$ cat src/rtl/usrt_pkg.sv
// Shared definitions for the USRT transmit-queue slice: FSM encoding and default geometry.
package usrt_pkg;

  localparam int unsigned DEFAULT_DEPTH = 8;
  localparam int unsigned DEFAULT_WIDTH = 8;

  typedef enum logic [2:0] {
    IDLE,
    LOAD,
    SEND,
    WAIT_DONE,
    WAIT_REL
  } tx_state_e;

endpackage

$ cat src/rtl/usrt_tx_queue_if.sv
// Host/transmitter-facing signal bundle of the transmit queue.
interface usrt_tx_queue_if #(
  parameter int unsigned DEPTH = usrt_pkg::DEFAULT_DEPTH,
  parameter int unsigned WIDTH = usrt_pkg::DEFAULT_WIDTH
);
  localparam int unsigned AW = $clog2(DEPTH);

  logic             WR;
  logic [WIDTH-1:0] Host_Data;
  logic             Clr_Ovf;
  logic             Full;
  logic             Empty;
  logic [AW:0]      Count;
  logic             Overflow;
  logic [WIDTH-1:0] Data_Out;
  logic             SEND;
  logic             NINTO;
  logic             Busy;

  // Host and transmitter side (drives writes and the completion interrupt).
  modport master (
    output WR, Host_Data, Clr_Ovf, NINTO,
    input  Full, Empty, Count, Overflow, Data_Out, SEND, Busy
  );

  // Queue side.
  modport slave (
    input  WR, Host_Data, Clr_Ovf, NINTO,
    output Full, Empty, Count, Overflow, Data_Out, SEND, Busy
  );

endinterface

$ cat src/rtl/usrt_fifo_mem.sv
// Circular register FIFO with occupancy counter; push/pop are plain strobes gated by full/empty.
module usrt_fifo_mem
  import usrt_pkg::*;
#(
  parameter int unsigned DEPTH = DEFAULT_DEPTH,
  parameter int unsigned WIDTH = DEFAULT_WIDTH
) (
  input  logic                       clk,
  input  logic                       rst_n,
  input  logic                       push,
  input  logic [WIDTH-1:0]           wdata,
  input  logic                       pop,
  output logic [WIDTH-1:0]           rdata,
  output logic                       full,
  output logic                       empty,
  output logic [$clog2(DEPTH):0]     count
);
  localparam int unsigned AW = $clog2(DEPTH);
  localparam logic [AW:0] FULL_COUNT = (AW+1)'(DEPTH);

  logic [WIDTH-1:0] mem_q [DEPTH];
  logic [AW-1:0]    wp_q, wp_d;
  logic [AW-1:0]    rp_q, rp_d;
  logic [AW:0]      count_q, count_d;
  logic             full_q, full_d;
  logic             empty_q, empty_d;
  logic             do_push, do_pop;

  assign do_push = push && !full_q;
  assign do_pop  = pop && !empty_q;

  always_comb begin
    wp_d    = wp_q;
    rp_d    = rp_q;
    count_d = count_q;
    if (do_push) wp_d = wp_q + 1'b1;
    if (do_pop)  rp_d = rp_q + 1'b1;
    unique case ({do_push, do_pop})
      2'b10:   count_d = count_q + 1'b1;
      2'b01:   count_d = count_q - 1'b1;
      default: count_d = count_q;
    endcase
    // Flags come from the post-update count so they stay registered outputs.
    full_d  = (count_d == FULL_COUNT);
    empty_d = (count_d == '0);
  end

  always_ff @(posedge clk or negedge rst_n) begin
    if (!rst_n) begin
      wp_q    <= '0;
      rp_q    <= '0;
      count_q <= '0;
      full_q  <= 1'b0;
      empty_q <= 1'b1;
    end else begin
      wp_q    <= wp_d;
      rp_q    <= rp_d;
      count_q <= count_d;
      full_q  <= full_d;
      empty_q <= empty_d;
    end
  end

  // Storage needs no reset: the pointers define which entries are live.
  always_ff @(posedge clk) begin
    if (do_push) mem_q[wp_q] <= wdata;
  end

  assign rdata = mem_q[rp_q];
  assign full  = full_q;
  assign empty = empty_q;
  assign count = count_q;

endmodule

$ cat src/rtl/usrt_tx_queue.sv
// Transmit queue: buffers host bytes and hands them to the USRT one at a time,
// pulsing SEND and waiting for the active-low completion interrupt between bytes.
module usrt_tx_queue
  import usrt_pkg::*;
#(
  parameter int unsigned DEPTH = DEFAULT_DEPTH,
  parameter int unsigned WIDTH = DEFAULT_WIDTH
) (
  input  logic            Clock,
  input  logic            Reset,
  usrt_tx_queue_if.slave  bus
);
  localparam int unsigned AW = $clog2(DEPTH);

  tx_state_e        state_q, state_d;
  logic [WIDTH-1:0] data_q, data_d;
  logic             send_q, send_d;
  logic             busy_q, busy_d;
  logic             ovf_q, ovf_d;

  logic             pop;
  logic [WIDTH-1:0] rdata;
  logic             fifo_full;
  logic             fifo_empty;
  logic [AW:0]      fifo_count;

  usrt_fifo_mem #(
    .DEPTH (DEPTH),
    .WIDTH (WIDTH)
  ) u_fifo (
    .clk   (Clock),
    .rst_n (Reset),
    .push  (bus.WR),
    .wdata (bus.Host_Data),
    .pop   (pop),
    .rdata (rdata),
    .full  (fifo_full),
    .empty (fifo_empty),
    .count (fifo_count)
  );

  always_comb begin
    state_d = state_q;
    pop     = 1'b0;
    unique case (state_q)
      IDLE: begin
        // A stale low NINTO blocks the start of a new byte.
        if (!fifo_empty && bus.NINTO) begin
          state_d = LOAD;
          pop     = 1'b1;
        end
      end
      LOAD:      state_d = SEND;
      SEND:      state_d = WAIT_DONE;
      WAIT_DONE: if (!bus.NINTO) state_d = WAIT_REL;
      WAIT_REL:  if (bus.NINTO)  state_d = IDLE;
      default:   state_d = IDLE;
    endcase

    data_d = pop ? rdata : data_q;
    // SEND and Busy are decoded from the next state so they are flop outputs.
    send_d = (state_d == SEND);
    busy_d = (state_d != IDLE);

    ovf_d = ovf_q;
    if (bus.Clr_Ovf)            ovf_d = 1'b0;
    if (bus.WR && fifo_full)    ovf_d = 1'b1;
  end

  always_ff @(posedge Clock or negedge Reset) begin
    if (!Reset) begin
      state_q <= IDLE;
      data_q  <= '0;
      send_q  <= 1'b0;
      busy_q  <= 1'b0;
      ovf_q   <= 1'b0;
    end else begin
      state_q <= state_d;
      data_q  <= data_d;
      send_q  <= send_d;
      busy_q  <= busy_d;
      ovf_q   <= ovf_d;
    end
  end

  assign bus.Full     = fifo_full;
  assign bus.Empty    = fifo_empty;
  assign bus.Count    = fifo_count;
  assign bus.Overflow = ovf_q;
  assign bus.Data_Out = data_q;
  assign bus.SEND     = send_q;
  assign bus.Busy     = busy_q;

endmodule
$ cat src/flat_wrapper.sv
// flat-port wrapper written by rule: the top's interface ports become plain ports
module usrt_tx_queue_flat import usrt_pkg::*;
#(
  parameter int unsigned DEPTH = DEFAULT_DEPTH,
  parameter int unsigned WIDTH = DEFAULT_WIDTH
)
  (Clock, Reset, bus_WR, bus_Host_Data, bus_Clr_Ovf, bus_NINTO, bus_Full, bus_Empty, bus_Count, bus_Overflow, bus_Data_Out, bus_SEND, bus_Busy);
  usrt_tx_queue_if #(.DEPTH(DEPTH), .WIDTH(WIDTH)) bus_i ();
  input  logic Clock;
  input  logic Reset;
  input wire logic [$bits(bus_i.WR)-1:0] bus_WR;
  input wire logic [$bits(bus_i.Host_Data)-1:0] bus_Host_Data;
  input wire logic [$bits(bus_i.Clr_Ovf)-1:0] bus_Clr_Ovf;
  input wire logic [$bits(bus_i.NINTO)-1:0] bus_NINTO;
  output wire logic [$bits(bus_i.Full)-1:0] bus_Full;
  output wire logic [$bits(bus_i.Empty)-1:0] bus_Empty;
  output wire logic [$bits(bus_i.Count)-1:0] bus_Count;
  output wire logic [$bits(bus_i.Overflow)-1:0] bus_Overflow;
  output wire logic [$bits(bus_i.Data_Out)-1:0] bus_Data_Out;
  output wire logic [$bits(bus_i.SEND)-1:0] bus_SEND;
  output wire logic [$bits(bus_i.Busy)-1:0] bus_Busy;
  assign bus_i.WR = bus_WR;
  assign bus_i.Host_Data = bus_Host_Data;
  assign bus_i.Clr_Ovf = bus_Clr_Ovf;
  assign bus_i.NINTO = bus_NINTO;
  assign bus_Full = bus_i.Full;
  assign bus_Empty = bus_i.Empty;
  assign bus_Count = bus_i.Count;
  assign bus_Overflow = bus_i.Overflow;
  assign bus_Data_Out = bus_i.Data_Out;
  assign bus_SEND = bus_i.SEND;
  assign bus_Busy = bus_i.Busy;
  usrt_tx_queue #(.DEPTH(DEPTH), .WIDTH(WIDTH)) u_core (.Clock(Clock), .Reset(Reset), .bus(bus_i));
endmodule
$ cat config.mk
export PLATFORM = ihp-sg13g2
export DESIGN_NAME = usrt_tx_queue_flat
export DESIGN_NICKNAME = d
export VERILOG_FILES = /design/src/rtl/usrt_pkg.sv /design/src/rtl/usrt_tx_queue_if.sv /design/src/rtl/usrt_fifo_mem.sv /design/src/rtl/usrt_tx_queue.sv /design/src/flat_wrapper.sv
export SDC_FILE = /design/constraint.sdc
export NUM_CORES = 1
export LEC_CHECK = 0
export BUFFER_PORTS_ARGS = -buffer_cell sg13g2_buf_2
export CAP_MARGIN = 20
export CORE_AREA = 20 20 141 168
export CTS_BUF_LIST = sg13g2_buf_8
export DETAILED_ROUTE_END_ITERATION = 7
export DIE_AREA = 0 0 161 188
export PLACE_DENSITY = 0.6
export SLEW_MARGIN = 20
export SYNTH_ARGS = -nofsm -noshare
export SYNTH_HDL_FRONTEND = slang
export SYNTH_HIERARCHICAL = 1
export SYNTH_SLANG_ARGS = --single-unit
$ cat constraint.sdc
create_clock -name Clock -period 1.5 [get_ports Clock]
set_clock_uncertainty 0.15 [all_clocks]
set_input_delay 0.15 -clock Clock [delete_from_list [all_inputs] [get_ports Clock]]
set_output_delay 0.15 -clock Clock [all_outputs]
set_load 0.1 [all_outputs]
==> results of run 1 <==
cells by family (layout without fill, tap and decap cells):
family	after synthesis	after routing	synth area share
AOI/OAI and AO/OA	11	11	0.0158
and+or+nand+nor	44	44	0.0639
other	1	64	0.000987
xor gates and xnor gates	10	10	0.0197
buffers and inverters	17	89	0.0197
muxes	96	96	0.280
DFF	90	90	0.600
path summary, 6_finish.rpt:
check / slack, ps / depth (start not counted) / start / endpoint
min in group asynchronous: 350 / 2 / Reset / u_core/state_q[1]
min reg2reg: 170 / 1 / u_core/u_fifo/mem_q[4][2] / u_core/u_fifo/mem_q[4][2]
max in group asynchronous: 560 / 3 / Reset / u_core/u_fifo/count[1]
min: 20 / 2 / bus_Host_Data[5] / u_core/u_fifo/mem_q[2][5]
max reg2reg: 170 / 7 / u_core/u_fifo/empty / u_core/u_fifo/rp_q[2]
max: 90 / 8 / bus_NINTO / u_core/u_fifo/rp_q[2]
metal layers:
| metal | track usage | part of all wire | vias up |
|---|---|---|---|
| Metal3 | 0.0875 | 0.44 | 15 |
| Metal2 | 0.144 | 0.55 | 1081 |
| Metal5 | 0 | 0 | - |
| Metal1 | - | - | 1279 |
| Metal4 | 0 | 0.0069 | 0 |
critical path, stage by stage:
cell and delay, ps:
dlygate4sd3_1 340, buf_2 100, nand2b_2 60, nor4_2 110
buf_2 170, buf_1 160, nand4_1 140, xnor2_1 120
cell usage after synthesis, types with 3 or more instances:
library cell and n:
xnor2_1 10, a22oi_1 4, mux4_1 16, mux2_1 80
nand2_1 6, nor3_1 5, dfrbpq_1 90, buf_2 6
inv_1 7, nand3_1 3, nor2_2 3, nor3_2 4
nand2b_1 4, nor2_1 5, o21ai_1 3
registers in the layout, summed over array words and instances (netlist names):
register / count
u_core/bus.Overflow: 1
u_core/state_q: 3
u_core/u_fifo/mem_q: 64
u_core/bus.SEND: 1
u_core/u_fifo/wp_q: 3
u_core/u_fifo/empty: 1
u_core/u_fifo/rp_q: 3
u_core/bus.Busy: 1
u_core/u_fifo/count: 4
u_core/bus.Data_Out: 8
u_core/u_fifo/full: 1
area by class of cell:
type	count	area (sq um)
Clock buffer	17	401
Clock inverter	6	32.7
Fill cell	948	8570
Inverter	7	43.5
Multi-Input combinational cell	161	2800
Sequential cell	90	4410
Tie cell	64	464
Timing Repair Buffer	59	588
what timing repair did:
action                                  in CTS  in global routing
hold buffers                                 4                  0
endpoints found under the hold margin        7                  0
resized for setup                            0                  1
endpoints found under the setup margin       0                  1
where the power goes:
part           internal [mW]  switching (mW)  total (mW)
sequential              4.87           0.537        5.41
clock                  0.837           0.595        1.43
combinational           1.64            1.54        3.18
==> flow_summary.ini, run 1 <==
[cts]
cts.clk_slew.worst_paths_ps = 30
cts_buffer_depth = 2
clk_latency_ps = 230
numCtsBuffers = 17
root_buffer = buf_8
cts_tree = done
htree_levels = 4
postCtsSetupRepairBufs = 0
cts_sinks = 90

[floorplan]
pin_count = 30
initial_core_util = 0.425
die-height_um = 188
die_w_um = 161
n_tap_cell = 0
rows = 38
dieArea_sq_um = 30300
core-area_sq_um = 17300

[placed_design]
io_buffer_count = 29
hpwl_um = 8520
gp_congestion = 0.477
placed_cell_area_sq_um = 8230
place_ws_ps = 103
dp_cells = 377

[layout]
areaGrowthSynthToFinish_pct = 18.8
drive_gt1_frac = 0.183
n_antenna_cell = 0
mostFrequentLayoutCell = dfrbpq_1
nets = 413
layout_common_cells = dfrbpq_1, mux2_1, tiehi, buf_2, buf_8
layout.cells.non_filler = 404
final_area_sq_um = 8730
utilization = 0.505

[outcome]
violations = max-fanout violations
outcome = finished, violations left

[drt]
drc = 0
vias = 2375
post_drt_wl_per_cell_um = 29.8
vias_per_cell = 5.88
firstDrtPassIters = 4
wl_metal4_um = 83
routed-wl-metal3_um = 5290
routed_wl_um = 12000
ant_nets = 0
drtIter0Drc = 68
metal2_length_um = 6670

[setup_path]
required_ps = 1450
cp_max_fo = 6
end_kind = flip-flop
arrival_ps = 1360
worstSetupStartpointType = input port
crit_type = in2reg

[grt]
overflow = 0
grt_pass1_vias = 2586
grt_pass1_wl_um = 18400
grt_max_degree = 17
antenna_found_initial = 0
grt.total_usage = 0.0562

[hold_path]
hold_class = in2reg

[pwr]
power_density_nw_per_um2 = 1150
p_leak_nw = 589
finalPower_mw = 10.0
max-vdd-ir-drop_mv = 11.1

[logic_synthesis]
synth_top_area_frac = 0.600
ys_seq_area_frac = 0.600
synth_warnings = 5
netlist_area_sq_um = 7350
yosys.cell_types.count = 33
synth_ff_type = dfrbpq_1
ys_seq_elements = 90
syn_inst = 269
yosysTopAreaCell = dfrbpq_1
synth_area_per_cell_sq_um = 27.3
synth_area_leaders = dfrbpq_1, mux2_1, mux4_1

[timing]
rsz0062_at_grt = false
min_period_ps = 1410
slew_violations = 0
clock.fmax_ghz = 0.710
drv_fanout = 1
fin_hold_ws_ps = 20.5
finalCritPeriodShare = 0.939
tns_ps = 0
fin_ws_ps = 92.2
slew_headroom = 0.882
worstMarginPinSlew_ps = 295
setup_violations = 0
final_hold_viol_count = 0

[flow_run]
cap_violations = 0
No activity file was read; power rests on OpenSTA's default activity.
==> run 2, diff against run 1 <==
==> constraint.sdc (replaced) <==
create_clock -name Clock -period 1.5 [get_ports Clock]
set_clock_uncertainty 0.15 [all_clocks]
set_input_delay 0.15 -clock Clock [delete_from_list [all_inputs] [get_ports Clock]]
set_output_delay 0.15 -clock Clock [all_outputs]
set_load 0.005 [all_outputs]
==> flow_summary.ini, run 2 (synthesis results as in run 1) <==
[outcome]
outcome = finished, violations left
violations = max-fanout violations

[floorplan]
die-height_um = 188
n_tap_cell = 0
pin_count = 30
initial_core_util = 0.425
rows = 38
dieArea_sq_um = 30300
core-area_sq_um = 17300
die_w_um = 161

[cts]
root_buffer = buf_8
postCtsSetupRepairBufs = 0
cts_sinks = 90
cts_buffer_depth = 2
numCtsBuffers = 17
htree_levels = 4
cts.clk_slew.worst_paths_ps = 30
clk_latency_ps = 230
cts_tree = done

[drt]
post_drt_wl_per_cell_um = 28.7
firstDrtPassIters = 4
vias_per_cell = 5.86
drc = 0
drtIter0Drc = 75
routed_wl_um = 11500
vias = 2356
ant_nets = 0

[setup_path]
end_kind = flip-flop
path_buf_inv = 2
worstSetupStartpointType = input port
ff2ff_path_depth = 7
required_ps = 1440
cp_top_family = simple AND/OR/NAND/NOR gates
cp_slowest_cell = dlygate4sd3_1
r2r-start = u_core/u_fifo/empty
r2r-end = u_core/u_fifo/empty
crit_type = in2reg
arrival_ps = 1390
cp_slowest_stage_delay_ps = 350
cp_cell_sequence = dlygate4sd3_1 > buf_2 > nand2b_2 > nor4_2 > nand2_1 > xnor2_1 > nor3_1 > a221oi_1
cp_max_fo = 6
r2r_slack_ps = 90

[grt]
overflow = 0
grt_pass1_wl_um = 18200
grt_max_degree = 17
antenna_found_initial = 0
grt_pass1_vias = 2564
grt.total_usage = 0.0545

[placed_design]
hpwl_um = 8380
io_buffer_count = 29
placed_cell_area_sq_um = 8180
gp_congestion = 0.480

[timing]
setup_violations = 0
finalCritPeriodShare = 0.964
clock.fmax_ghz = 0.692
final_hold_viol_count = 0
worstMarginPinSlew_ps = 249
drv_fanout = 1
slew_headroom = 0.901
tns_ps = 0
slew_violations = 0
min_period_ps = 1450
rsz0062_at_grt = true

[layout]
fillers = 941
largest_reg_flops = 64
final_area_sq_um = 8690
regMostFlops = u_core/u_fifo/mem_q
nets = 411
n_antenna_cell = 0
layout_common_cells = dfrbpq_1, mux2_1, tiehi, buf_2, buf_8
drive_gt1_frac = 0.177
multi_input_area_sq_um = 2800
areaGrowthSynthToFinish_pct = 18.1
regArea_sq_um = 4410
mostFrequentLayoutCell = dfrbpq_1

[pwr]
max-vdd-ir-drop_mv = 23.3
p_leak_nw = 595
power_density_nw_per_um2 = 1070

[hold_path]
whs_path_depth = 2
whs_endpoint = u_core/u_fifo/mem_q[1][5]
hold_path_startpoint = bus_Host_Data[5]
hold_class = in2reg

[flow_run]
cap_violations = 0
[run 2: cell count changes in the layout (fill, tap and decap cells not counted)]
cell	change
buf_4	-2
buf_2	+1
buf_8	-1
inv_1	+1
inv_4	-1
[run 2: per-stage QoR]
step / power [mW] / instances / hold WS [ps] / setup slack [ps] / utilization
finish: 9.26 / 402 / 21.0 / 54.1 / 0.502
global route: 9.74 / 402 / 9.32 / -26.0 / 0.502
CTS: 9.36 / 402 / 4.21 / 19.3 / 0.502
detailed placement: 7.91 / 375 / 150 / 42.9 / 0.473
global placement: 7.87 / 375 / 140 / 84.0 / 0.473
floorplan: 7.18 / 332 / 52.7 / 133 / -
[run 2: how the worst max path moves through the flow]
stage | startpoint | endpoint | slack (ps) | depth (start not counted)
final | bus_NINTO | u_core/u_fifo/empty | 50 | 8
after global routing | u_core/u_fifo/empty | u_core/u_fifo/empty | -30 | 7
after CTS | bus_NINTO | u_core/u_fifo/rp_q[2] | 20 | 8
after detailed placement | u_core/u_fifo/empty | u_core/u_fifo/rp_q[2] | 40 | 7
after global placement | u_core/u_fifo/empty | u_core/u_fifo/rp_q[2] | 80 | 7
after floorplan | u_core/u_fifo/empty | u_core/u_fifo/count[1] | 130 | 8
[run 2: cell type report]
cell class / count / share of cell area
clock buffers: 17 / 0.0462
clock inverters: 6 / 0.00376
inverters: 7 / 0.00439
multi-input cells: 161 / 0.322
flip-flops and latches: 90 / 0.508
tie cells: 64 / 0.0535
repair buffers: 57 / 0.0627
[run 2: where the power goes]
group | switching (mW) | internal [mW]
clock | 0.584 | 0.836
combinational | 0.848 | 1.60
sequential | 0.525 | 4.87
[run 2: routing by layer]
metal	wire, um	track usage	vias up
Metal1	-	-	1281
Metal2	6060	0.135	1054
Metal3	5290	0.0881	21
Metal4	186	0	0
Metal5	0	0	-
[run 2: what timing repair did]
item / CTS / global route
setup endpoints to repair: 0 / 6
gates resized for setup: 0 / 2
hold buffers: 4 / 0
hold endpoints to repair: 8 / 0
[run 2: worst reg2reg max path: stages (launching register included)]
cell and delay, ps:
dfrbpq_1 210, inv_1 70, nand2b_2 120, nor4_2 110
nand2_1 210, xnor2_1 200, nor3_1 140, a221oi_1 60
==> run 3, diff against run 2 <==
--- a/config.mk
+++ b/config.mk
@@ -12,6 +12,7 @@
 export DETAILED_ROUTE_END_ITERATION = 7
 export DIE_AREA = 0 0 161 188
 export PLACE_DENSITY = 0.6
+export SKIP_CTS_REPAIR_TIMING = 1
 export SLEW_MARGIN = 20
 export SYNTH_ARGS = -nofsm -noshare
 export SYNTH_HDL_FRONTEND = slang
==> constraint.sdc (replaced) <==
create_clock -name Clock -period 1.55 [get_ports Clock]
set_clock_uncertainty 0.15 [all_clocks]
set_input_delay 0.155 -clock Clock [delete_from_list [all_inputs] [get_ports Clock]]
set_output_delay 0.155 -clock Clock [all_outputs]
set_load 0.005 [all_outputs]
==> flow_summary.ini, run 3 (synthesis results as in run 1) <==
[cts]
cts_buffer_depth = 2
cts_tree = done
root_buffer = buf_8
cts_sinks = 90
numCtsBuffers = 17
htree_levels = 4
clk_latency_ps = 230
cts.clk_slew.worst_paths_ps = 30

[layout]
mostFrequentLayoutCell = dfrbpq_1
largest_reg_flops = 64
nets = 416
layout.cells.non_filler = 407
n_antenna_cell = 0
drive_gt1_frac = 0.157
final_area_sq_um = 8710
regMostFlops = u_core/u_fifo/mem_q
layout_common_cells = dfrbpq_1, mux2_1, tiehi, buf_2, buf_1
areaGrowthSynthToFinish_pct = 18.5

[drt]
routed_wl_um = 11700
post_drt_wl_per_cell_um = 28.7
drc = 0
drtIter0Drc = 73
wl_metal4_um = 85
vias = 2389
metal2_length_um = 6200
routed-wl-metal3_um = 5410
firstDrtPassIters = 6
vias_per_cell = 5.87
top_layer_used = Metal4
ant_nets = 0

[grt]
overflow = 0
grt.total_usage = 0.0549
grt_pass1_vias = 2650
antenna_found_initial = 0
grt_max_degree = 17
grt_pass1_wl_um = 18200

[setup_path]
ff2ff_path_depth = 7
worstSetupStartpointType = input port
required_ps = 1510
cp_slowest_cell = dlygate4sd3_1
cp_max_fo = 6
cp_slowest_stage_delay_ps = 350
cpMostUsedCell = buf_1
r2r-start = u_core/u_fifo/empty
r2r-end = u_core/u_fifo/rp_q[2]
cp_cell_sequence = dlygate4sd3_1 > buf_2 > nand2b_2 > nor4_2 > buf_1 > buf_1 > nand4_1 > xnor2_1
end_kind = flip-flop
crit_type = in2reg
arrival_ps = 1430
r2r_slack_ps = 130

[timing]
tns_ps = 0
worstMarginPinSlew_ps = 320
fin_ws_ps = 79.7
drv_fanout = 1
slew_headroom = 0.872
rsz0062_at_grt = false
setup_violations = 0
final_hold_viol_count = 0
min_period_ps = 1470
clock.fmax_ghz = 0.680
slew_violations = 0
finalCritPeriodShare = 0.949

[pwr]
finalPower_mw = 8.99
p_leak_nw = 594
max-vdd-ir-drop_mv = 7.92
power_density_nw_per_um2 = 1030

[outcome]
violations = max-fanout violations
outcome = finished, violations left

[placed_design]
placed_cell_area_sq_um = 8190
dp_cells = 379
io_buffer_count = 29
hpwl_um = 8540
gp_congestion = 0.481
place_ws_ps = 93.0

[floorplan]
core-area_sq_um = 17300
n_tap_cell = 0
pin_count = 30
initial_core_util = 0.425
die-height_um = 188
die_w_um = 161
dieArea_sq_um = 30300
rows = 38

[hold_path]
hold_class = in2async

[flow_run]
cap_violations = 0
## run 3: layout make-up
type	instances	area (sq um)
inverter	7	38.1
fill	926	8590
clock buffer	17	401
clock inverter	6	32.7
timing repair buffer	62	572
multi-input combinational	161	2800
sequential	90	4410
tie	64	464
## run 3: worst max-delay path by stage
stage	from	endpoint	slack, ps
6_report	bus_NINTO	u_core/u_fifo/rp_q[2]	80
5_1_grt	u_core/u_fifo/empty	u_core/u_fifo/rp_q[2]	20
3_3_place_gp	u_core/u_fifo/empty	u_core/u_fifo/count[1]	150
2_1_floorplan	u_core/u_fifo/empty	u_core/u_fifo/count[1]	180
3_5_place_dp	u_core/u_fifo/empty	u_core/u_fifo/count[3]	90
4_1_cts	u_core/u_fifo/empty	u_core/u_fifo/count[3]	90
## run 3: worst max-delay path, delay by kind of cell
family                    cells  cell delay [ps]
buffers and inverters         4              820
and+or+nand+nor               3              320
xor gates and xnor gates      1              120
## run 3: per-layer routing
| metal | vias up | GRT usage |
|---|---|---|
| Metal5 | - | 0 |
| Metal4 | 0 | 0 |
| Metal3 | 22 | 0.0907 |
| Metal2 | 1083 | 0.134 |
| Metal1 | 1284 | - |
## run 3: through the flow
step | util | hold slack, ps
after CTS | 0.499 | -75.4
after global placement | 0.473 | 141
final | 0.503 | 18.3
after floorplan | - | 57.7
after detailed placement | 0.473 | 143
after global routing | 0.503 | 3.02
## run 3: power by group
part	internal (mW)	switching, mW	total (mW)
logic	1.54	0.862	2.40
clock network	0.809	0.578	1.39
registers	4.71	0.485	5.20
